==> src/rtl/column_sweep_scheduler.sv <==
// rtl/column_sweep_scheduler.sv - handshaked column-pair sweep per rotational slice with overrun counting
// Optional: RESTART_ON_OVERRUN_EN restarts the sweep at the new theta when theta moves mid-sweep.
module column_sweep_scheduler #(
  parameter int ROTATIONAL_RES = 1024,
  parameter int SCAN_RATE      = 32,
  parameter int FETCH_LATENCY  = 2
) (
  input  logic                              clk_in,
  input  logic                              rst_n_in,
  input  logic                              enable_in,
  input  logic [$clog2(ROTATIONAL_RES)-1:0] dtheta_in,
  input  logic                              hub75_ready_in,
  output logic [$clog2(SCAN_RATE)-1:0]      col_index1_out,
  output logic [$clog2(SCAN_RATE):0]        col_index2_out,
  output logic                              col_valid_out,
  output logic [$clog2(ROTATIONAL_RES)-1:0] theta_latched_out,
  output logic                              busy_out,
  output logic                              frame_done_out,
  output logic [15:0]                       overrun_count_out
);

  localparam int TW = $clog2(ROTATIONAL_RES);
  localparam int CW = $clog2(SCAN_RATE);
  localparam logic [CW-1:0] LP_LAST  = CW'(SCAN_RATE - 1);
  localparam logic [CW:0]   LP_SCAN  = (CW + 1)'(SCAN_RATE);
  localparam logic [3:0]    LP_FETCH = 4'(FETCH_LATENCY);

  typedef enum logic [2:0] {S_IDLE, S_ISSUE, S_WAIT, S_PRESENT, S_DONE} state_t;

  state_t        r_state, w_state_next;
  logic [CW-1:0] r_idx, w_idx_next;
  logic [CW:0]   r_idx2;
  logic [TW-1:0] r_theta, w_theta_next;
  logic [TW-1:0] r_dtheta_prev;
  logic          r_first, w_first_next;
  logic          r_valid, w_valid_next;
  logic          r_done, w_done_next;
  logic [3:0]    r_wait, w_wait_next;
  logic [15:0]   r_overrun;
  logic          w_idx_load;
  logic          w_overrun;

  assign w_overrun = (r_state != S_IDLE) && (dtheta_in != r_dtheta_prev);

  always_comb begin
    w_state_next = r_state;
    w_idx_next   = r_idx;
    w_theta_next = r_theta;
    w_first_next = r_first;
    w_valid_next = r_valid;
    w_done_next  = 1'b0;
    w_wait_next  = r_wait;
    w_idx_load   = 1'b0;
    case (r_state)
      S_IDLE: begin
        if (enable_in && (r_first || (dtheta_in != r_theta))) begin
          w_theta_next = dtheta_in;
          w_idx_next   = '0;
          w_idx_load   = 1'b1;
          w_first_next = 1'b0;
          w_state_next = S_ISSUE;
        end
      end
      S_ISSUE: begin
        w_wait_next = LP_FETCH;
        if (FETCH_LATENCY > 0) begin
          w_state_next = S_WAIT;
        end else begin
          w_state_next = S_PRESENT;
          w_valid_next = 1'b1;
        end
      end
      S_WAIT: begin
        // Leaving on count 1 makes WAIT last exactly FETCH_LATENCY cycles.
        if (r_wait <= 4'd1) begin
          w_state_next = S_PRESENT;
          w_valid_next = 1'b1;
        end else begin
          w_wait_next = r_wait - 4'd1;
        end
      end
      S_PRESENT: begin
        if (hub75_ready_in && r_valid) begin
          w_valid_next = 1'b0;
          if (r_idx == LP_LAST) begin
            w_state_next = S_DONE;
            w_done_next  = 1'b1;
          end else begin
            w_idx_next   = r_idx + 1'b1;
            w_idx_load   = 1'b1;
            w_state_next = S_ISSUE;
          end
        end
      end
      S_DONE: begin
        w_state_next = S_IDLE;
      end
      default: begin
        w_state_next = S_IDLE;
      end
    endcase
`ifdef RESTART_ON_OVERRUN_EN
    if (w_overrun && (r_state != S_DONE)) begin
      w_theta_next = dtheta_in;
      w_idx_next   = '0;
      w_idx_load   = 1'b1;
      w_valid_next = 1'b0;
      w_done_next  = 1'b0;
      w_state_next = S_ISSUE;
    end
`endif
  end

  always_ff @(posedge clk_in or negedge rst_n_in) begin
    if (!rst_n_in) begin
      r_state       <= S_IDLE;
      r_idx         <= '0;
      r_idx2        <= '0;
      r_theta       <= '0;
      r_dtheta_prev <= '0;
      r_first       <= 1'b1;
      r_valid       <= 1'b0;
      r_done        <= 1'b0;
      r_wait        <= '0;
      r_overrun     <= '0;
    end else begin
      r_state       <= w_state_next;
      r_idx         <= w_idx_next;
      r_theta       <= w_theta_next;
      r_dtheta_prev <= dtheta_in;
      r_first       <= w_first_next;
      r_valid       <= w_valid_next;
      r_done        <= w_done_next;
      r_wait        <= w_wait_next;
      if (w_idx_load) begin
        r_idx2 <= {1'b0, w_idx_next} + LP_SCAN;
      end
      if (w_overrun && (r_overrun != 16'hFFFF)) begin
        r_overrun <= r_overrun + 16'd1;
      end
    end
  end

  assign col_index1_out    = r_idx;
  assign col_index2_out    = r_idx2;
  assign col_valid_out     = r_valid;
  assign theta_latched_out = r_theta;
  assign busy_out          = (r_state != S_IDLE);
  assign frame_done_out    = r_done;
  assign overrun_count_out = r_overrun;

endmodule

==> config.mk <==
export PLATFORM = ihp-sg13g2
export DESIGN_NAME = column_sweep_scheduler
export DESIGN_NICKNAME = d
export VERILOG_FILES = /design/src/rtl/column_sweep_scheduler.sv
export SDC_FILE = /design/constraint.sdc
export NUM_CORES = 1
export LEC_CHECK = 0
export ABC_AREA = 1
export BUFFER_PORTS_ARGS = -buffer_cell sg13g2_buf_2
export CORE_MARGIN = 24
export CORE_UTILIZATION = 35
export DETAILED_ROUTE_END_ITERATION = 10
export GPL_TIMING_DRIVEN = 0
export PLACE_DENSITY = 0.62
export SLEW_MARGIN = 10
export SYNTH_ARGS = -nofsm -noshare
export SYNTH_HDL_FRONTEND = slang
export SYNTH_SLANG_ARGS = --single-unit
==> constraint.sdc <==
create_clock -name clk_in -period 1.1 [get_ports clk_in]
set_input_delay 0.11 -clock clk_in [delete_from_list [all_inputs] [get_ports clk_in]]
set_output_delay 0.11 -clock clk_in [all_outputs]
set_load 0.02 [all_outputs]
### After elaboration in Yosys (flattened, before gate mapping)

Index checks and enable logic that the tools add are counted.

| word-level totals | value |
|---|---|
| output and inout bits | 40 |
| bits of input ports | 14 |
| register bits after elaboration | 57 |

| operators by class | value |
|---|---|
| mux-type cells | 21 |
| reduce and logical (&&, ||, !) cells | 13 |
| add/subtract/negate cells | 4 |
| order comparisons | 1 |
| equal/unequal tests | 11 |

Operators with widths:

| operator | number |
|---|---|
| != test 10 bit | 2 |
| adder 16 x 1 -> 16 bit, second input constant | 1 |
| != test 16 bit, second input constant | 1 |
| 2-to-1 mux 5 bit | 3 |
| 2-to-1 mux 3 bit | 4 |
| one-hot mux 3 bit (4 select lines) | 1 |
| one-hot mux 5 bit (2 select lines) | 1 |
| 2-to-1 mux 1 bit | 8 |
| != test 2 bit, second input constant | 4 |
| one-hot mux 4 bit (2 select lines) | 1 |
| adder 5 x 6 -> 6 bit, second input constant | 1 |
| == test 3 x 2 -> 1 bit, second input constant | 2 |
| AND reduction 3 bit | 2 |
| adder 5 x 1 -> 5 bit, second input constant | 1 |
| == test 5 bit, second input constant | 1 |
| <= comparator 4 x 1 -> 1 bit, second input constant | 1 |
| logical AND 1 bit | 4 |
| 2-to-1 mux 4 bit | 1 |
| one-hot mux 1 bit (2 select lines) | 2 |
| AND reduction 2 bit | 2 |
| nonzero test 2 bit | 2 |
| subtractor 4 x 1 -> 4 bit, second input constant | 1 |
| == test 3 x 1 -> 1 bit, second input constant | 1 |
| logical NOT 3 bit | 1 |
| 2 further kinds | 2 |

### Logic depth before layout (Yosys ltp)

Gate-level depths: netlist of the first run.

| logic depth | value |
|---|---|
| depth in word-level cells | 6 |
| gate-level depth with buffers | 12 |

### Worst setup path before layout of the first run

OpenSTA, ideal clock, no wires.

| path | value |
|---|---|
| path type | reg2reg |
| start point | register r_overrun[0], in the netlist overrun_count_out[0] |
| end point | register r_overrun[14], in the netlist overrun_count_out[14] |
| stages on the path, launching flop included | 8 |
| data required time | 979 ps |
| arrival | 1090 ps |
| path buffers | 0 |
| period minus slack after synthesis | 1211 ps |
| slack | -111 ps |
| cells stage by stage | dfrbpq_1 nand2_2 nor3_2 nand4_1 nor3_2 nand4_1 nor3_1 nor2b_1 |

| on the way | value |
|---|---|
| longest elaborated chain between the ends | 2 |

RTL lines:

| item | line | RTL |
|---|---|---|
| start: declaration | 39 | `logic [15:0] r_overrun;` |
| start signal: assignment | 139 | `r_overrun <= r_overrun + 16'd1;` |
| branches (longest 2 deep; another with adder 16 x 1 -> 16 bit) | - |  |

Several ways; the timed one is not identified.
A chain may end at the register's enable or synchronous reset.

### Final worst setup path of the first run

| path | value |
|---|---|
| start point | register r_theta[3], in the netlist theta_latched_out[3] |
| end point | register r_theta[0], in the netlist theta_latched_out[0] |

| on the way | value |
|---|---|
| longest elaborated chain between the ends | 4 |

RTL lines:

| item | line | RTL |
|---|---|---|
| start: declaration | 33 | `logic [TW-1:0] r_theta, w_theta_next;` |
| start signal: assignment | 129 | `r_theta <= w_theta_next;` |
| != test 10 bit | 56 | `if (enable_in && (r_first \|\| (dtheta_in != r_theta))) begin` |
| logical OR 1 bit | 56 |  |
| logical AND 1 bit | 56 |  |
| AND reduction 2 bit (no line) | - |  |

No other way between the ends.

==> metrics, run 1 <==
Via density=~5.3; Root Driver=buf_4; Mapped Avg Cell Area=between 15 and 20 um^2; Worst Slack Setup Final=-0.227 ns; Sw Ratio=0.282; die area=between 0.02 and 0.03 mm^2; final setup violation count=40; CTS tree=done; synthesized cell area=between 0.004 and 0.005 mm^2; DRT iter0 DRCs=117; Setup CP Type=reg -> reg; violated checks=fanout limit, setup timing; max-fanout violation count=1; Core Util, Final=0.513; area of the multi-input gates=between 0.002 and 0.0025 mm^2; setup TNS=-6.72 ns; dominant cells by area after synthesis=dfrbpq_1 57%, nand2_1 8.0%, nor2_1 5.8%; cells after synthesis=around 300; HP Class=in -> reg; Seq pwr share=0.473; Power Density=1200 mW/mm^2; Yosys top cell by area=dfrbpq_1; Worst setup SP type=flip-flop; top-area cell type share of the netlist area=0.572; Skew-Pair Late Insertion Delay=roughly 0.34 ns; vias in the first global route=approximately 2.5k; GRT Total Usage=0.0523; gpl congestion=0.497; Reg-to-Reg Start=theta_latched_out[3]; internal power=5900 uW; Seq cells post-synth=57; Area Overhead vs Synth=40.8%; Antenna Nets Post-Route=0; fin crit share=1.21; Sink Count=between 50 and 60; Yosys warnings=1; Slew Viols, Final=0; RSZ-0062 raised after global routing=yes; Critical Path Start=theta_latched_out[3]; post-synthesis sequential area ratio=0.572; drt total wl=between 10 and 15 mm; Site Rows=30; Psw=around 2300 uW; # nets final=approximately 450; Worst-Margin Slew=about 0.24 ns; Clock transition at path regs=approximately 0.030 ns; first-pass GRT wire length=between 15 and 20 mm; cells along the critical path=xor2_1 > nor3_2 > nand3_1 > buf_1 > nand3_1 > buf_4 > buf_16 > buf_16 > buf_16 > nand2_2 > o21ai_1; clock power share=0.225; HP Start=hub75_ready_in; initial core utilization=0.364; CP endpoint kind=flip-flop; n_diodes=0; routed len/inst=around 24 um; hpwl dp=7.03 mm; height of the die=166 um; Leakage=between 0.4 and 0.5 uW; flop-to-flop setup slack=-0.23 ns; Netlist cell types=25; number of fill cells=780; Well Taps=0; Die X=around 170 um; Tmin final=1.33 ns; status=finished, violations left; clk buf depth=2; FF/Latch Area=0.00282 mm^2; Critical Path RT=roughly 1.3 ns; # port buffers=53; largest net degree at the start of global routing=17; initial antenna violation count=0; IR drop worst, VDD=13300 uV; CTS buffer count=17; Logic pwr share=0.302; crit path max-delay cell type=dfrbpq_2; Worst Path Arrival=between 1.5 and 2 ns; syn nets=roughly 320; Rel. slew slack=0.905; CTS H-tree lvls=4; achievable clock frequency=roughly 750 MHz; Placeable Area=roughly 0.013 mm^2; IO Count=54; clock skew=between 0.007 and 0.008 ns; DRC=0; drt pass-1 iters=4; share of cells above drive strength 1=0.346; Final Hold Vio Count=0; total global routing overflow=0; number of max-cap violations=0; CP Max Fanout=8; max incr delay on CP=around 0.19 ns; CP dominant cell by count=buf_16; DR vias=~2.4k
==> kinds of logic after synthesis <==
logic type	Yosys count	share of synthesized area
XOR/XNOR	19	0.0565
buffers and inverters	46	0.0543
multiplexers	5	0.0186
AO/OA/AOI/OAI	36	0.0680
flip-flops	57	0.572
AND/OR/NAND/NOR	139	0.230
==> path summary, 6_finish.rpt <==
check	endpoint	cells past startpoint
worst max-delay path	theta_latched_out[0]	11
min in group asynchronous	overrun_count_out[9]	3
worst max register to register	theta_latched_out[0]	11
worst min-delay path	r_state[2]	3
worst min register to register	r_wait[3]	1
max in group asynchronous	col_index1_out[1]	5
==> flip-flops by register name, summed over array words and instances (netlist names) <==
name / count
frame_done_out: 1
r_first: 1
col_index2_out: 6
overrun_count_out: 16
r_wait: 4
r_state: 3
col_index1_out: 5
col_valid_out: 1
r_dtheta_prev: 10
theta_latched_out: 10
==> cell usage after synthesis <==
cell type	number
a22oi_1	1
nand2b_1	3
a21o_1	1
dfrbpq_1	57
o21ai_1	17
nor2_1	39
nor3_1	8
inv_1	43
xor2_1	5
nand2_1	54
mux2_1	5
nor2b_1	10
buf_2	1
nor3_2	2
nand2_2	3
and2_1	1
nor4_1	1
nand4_1	3
nor2_2	1
a21oi_1	17
nand3_1	13
buf_4	1
inv_2	1
and3_1	1
xnor2_1	14
==> what timing repair did <==
| item | in CTS | in global routing |
|---|---|---|
| resized for setup | 37 | 38 |
| endpoints found under the hold margin | 16 | 0 |
| setup buffers | 42 | 9 |
| hold buffers | 12 | 0 |
| cloned | 0 | 0 |
| setup endpoints to repair | 41 | 44 |
| pin swaps | 21 | 20 |
==> worst max-delay path: cells and delay by family (launching register included) <==
family / cells / cell delay [ns]
AOI/OAI and AO/OA: 1 / 0.04
and+or+nand+nor: 4 / 0.41
xor gates and xnor gates: 1 / 0.12
buffers and inverters: 5 / 0.44
DFF: 1 / 0.19
==> stage by stage <==
| stage | instance area, um^2 | power (uW) | cells | hold WS (ns) | setup WS [ns] |
|---|---|---|---|---|---|
| global placement | 5400 | 5700 | 355 | 0.220 | -0.340 |
| detailed placement | 5490 | 5780 | 367 | 0.220 | -0.701 |
| floorplan | 4920 | 5060 | 302 | 0.142 | -0.0839 |
| finish | 6870 | 8220 | 451 | 0.0203 | -0.227 |
| CTS | 6640 | 8020 | 443 | 0.00355 | -0.209 |
| global route | 6870 | 8670 | 451 | 0.00164 | -0.347 |
==> area by class of cell <==
cell class,count,area share
Inverter,44,0.0391
Buffer,2,0.00871
Multi-Input combinational cell,199,0.293
Clock buffer,24,0.0644
Timing Repair Buffer,118,0.179
Clock inverter,7,0.00555
Sequential cell,57,0.410
==> layout by cell type (no fill, tap or decap) <==
master / instances
nor2_1: 26
and3_1: 1
buf_1: 47
a21oi_1: 9
buf_16: 3
inv_1: 43
nand2_2: 19
inv_4: 4
dlygate4sd3_1: 12
nand3_1: 13
nand4_1: 3
buf_2: 59
a21oi_2: 8
dfrbpq_2: 13
xor2_1: 5
nand2b_1: 3
nor2b_2: 2
o21ai_1: 17
nand2_1: 38
a22oi_1: 1
nor3_2: 7
buf_8: 21
inv_2: 4
nor3_1: 3
nor2b_1: 8
xnor2_1: 14
nor2_2: 14
dfrbpq_1: 44
mux2_1: 5
nor4_1: 1
a21o_1: 1
buf_4: 2
and2_1: 1
==> metal layers <==
metal	vias to the layer above	wire length [um]	track usage
Metal1	1287	-	-
Metal2	1080	5910	0.133
Metal3	34	4570	0.0822
Metal4	0	139	0
Metal5	-	0	0
==> power by group through the flow <==
stage          logic [uW]  clock network, uW  registers (uW)
6_report             2480               1850            3890
4_1_cts              2270               1880            3870
5_1_grt              2730               1990            3950
2_1_floorplan         958                  0            4100
3_5_place_dp         1890                  0            3900
3_3_place_gp         1830                  0            3880
Power figures use the tool's default switching activity.
==> inputs of run 2 (changes only) <==
--- a/config.mk
+++ b/config.mk
@@ -9,6 +9,7 @@
 export BUFFER_PORTS_ARGS = -buffer_cell sg13g2_buf_2
 export CORE_MARGIN = 24
 export CORE_UTILIZATION = 35
+export CTS_BUF_LIST = sg13g2_buf_2 sg13g2_buf_4 sg13g2_buf_8
 export DETAILED_ROUTE_END_ITERATION = 10
 export GPL_TIMING_DRIVEN = 0
 export PLACE_DENSITY = 0.62
==> run 2 against run 1 <==
Net effect:
- the flow still finishes with violations (fanout limit, setup timing)
- non-clock buffer count rose by 2
- setup slack got worse by 0.0054 ns
- sequential share of layout area down 0.17 points
- critical path depth unchanged
- via count grew 0.71%
- sequential power hardly changed
- clock skew fell by 0.0026 ns
- routed wire length shrank 1.1%
- largest power group unchanged
- combinational power about the same
- clock power rose by 2%
- critical endpoint unchanged
- register-to-register slack barely moved
==> metrics, run 2 (synthesized netlist as in run 1, its figures left out) <==
IR drop worst, VDD=13200 uV; commonest non-fill, non-tap cells in the layout=67 x buf_2, 44 x dfrbpq_1, 43 x inv_1; crit path max-delay cell type=dfrbpq_2; area of the multi-input gates=around 0.0020 mm^2; # nets final=between 400 and 500; GRT Total Usage=0.0519; Site Rows=30; Worst Slack Setup Final=-0.233 ns; HP Class=in -> reg; CTS tree=done; largest net degree at the start of global routing=17; hpwl dp=approximately 7 mm; gpl congestion=0.497; height of the die=between 150 and 200 um; DP Worst Slack=-0.701 ns; Die X=166 um; Root Driver=buf_4; initial antenna violation count=0; number of max-cap violations=0; vias in the first global route=about 2.5k; Well Taps=0; Area Overhead vs Synth=41.4%; Core Util, Final=0.515; Placed Area=roughly 0.0055 mm^2; IO Count=54; Fin Hold WS=between 0.02 and 0.025 ns; initial core utilization=0.364; Rel. slew slack=0.906; HP Start=hub75_ready_in; fin crit share=1.21; Setup CP Type=reg -> reg; drt total wl=approximately 10 mm; status=finished, violations left; clk buf depth=2; Final Hold Vio Count=0; Worst path top cell family by delay=buffers and inverters; DRC=0; final setup violation count=39; violated checks=fanout limit, setup timing; RSZ-0062 raised after global routing=yes; Antenna Nets Post-Route=0; CP endpoint kind=flip-flop; Skew-Pair Late Insertion Delay=between 0.3 and 0.4 ns; Reg-to-Reg Start=theta_latched_out[3]; Critical Path RT=1.30 ns; Power Density=around 1200 mW/mm^2; worst path bufs/invs=5; cells along the critical path=xor2_1 > nor3_2 > nand3_1 > buf_1 > nand3_1 > buf_4 > buf_16 > buf_16 > buf_16 > nand2_2 > o21ai_1; Sink Count=57; Leakage=roughly 0.45 uW; max incr delay on CP=~0.19 ns; FF/Latch Area=0.00282 mm^2; max-fanout violation count=1; max reg flops=16; Slew Viols, Final=0; Placeable Area=about 0.013 mm^2; Via density=about 5.3; total power=roughly 8300 uW; achievable clock frequency=750 MHz; CTS buffer count=17; number of fill cells=~780; Clock transition at path regs=0.03 ns; Tmin final=about 1.3 ns; clock skew=roughly 0.0046 ns; Worst setup SP type=flip-flop; CP dominant cell by count=buf_16; total global routing overflow=0; die area=around 0.028 mm^2; CTS H-tree lvls=4; routed len/inst=roughly 23 um; # port buffers=53; DRT iter0 DRCs=about 110; DR vias=between 2k and 2.5k; final instance area=about 0.0069 mm^2; first-pass GRT wire length=approximately 16 mm; Worst Path Arrival=around 1.5 ns; drt pass-1 iters=4; most common cell after layout, fill and taps aside=buf_2; CP Max Fanout=8; share of cells above drive strength 1=0.364; n_diodes=0; Worst-Margin Slew=around 0.24 ns; Critical Path Start=theta_latched_out[3]
## run 2: worst paths after layout
path / slack, ns / to / cells past startpoint
min: 0.02 / r_state[2] / 3
max reg2reg: -0.23 / theta_latched_out[0] / 11
min reg2reg: 0.28 / r_wait[3] / 1
min in group asynchronous: 0.31 / overrun_count_out[9] / 3
max in group asynchronous: 0.21 / col_index1_out[1] / 5
max: -0.23 / theta_latched_out[0] / 11
## run 2: per-stage QoR
stage                     instances  setup TNS, ns
after floorplan                 302         -0.444
after global placement          355          -6.92
after detailed placement        367         -13.25
after CTS                       443          -5.59
after global routing            453         -10.92
final                           453          -6.83
## run 2: layer usage
layer   share of wire  up-vias  wire length (um)  track usage
Metal3           0.44       31              4620       0.0828
Metal5              0        -                 0            0
Metal4          0.014        0               147            0
Metal1              -     1294                 -            -
Metal2           0.55     1093              5730        0.130
## run 2: layout make-up
cell class,count,share of cell area
Buffer,2,0.00868
Inverter,44,0.0384
Sequential cell,57,0.408
Multi-Input combinational cell,199,0.293
Clock inverter,7,0.00552
Timing Repair Buffer,120,0.181
Clock buffer,24,0.0660
## run 2: worst reg2reg max path, stage by stage, from the launching register on
cell      delay, ns
dfrbpq_2       0.19
xor2_1         0.12
nor3_2         0.15
nand3_1        0.15
buf_1          0.10
nand3_1        0.07
buf_4          0.13
buf_16         0.08
buf_16         0.07
buf_16         0.07
nand2_2        0.04
o21ai_1        0.04
## run 2: report_power, final
group	switching, uW	total, uW	internal (uW)
Sequential	300	3890	3590
Clock	658	1890	1230
Combinational	1360	2500	1140
## run 2: repair_timing
item | in CTS | in global routing
endpoints found under the setup margin | 41 | 44
hold buffers | 12 | 0
pin swaps | 21 | 17
resized for setup | 37 | 38
setup buffers | 42 | 11
hold endpoints to repair | 16 | 0
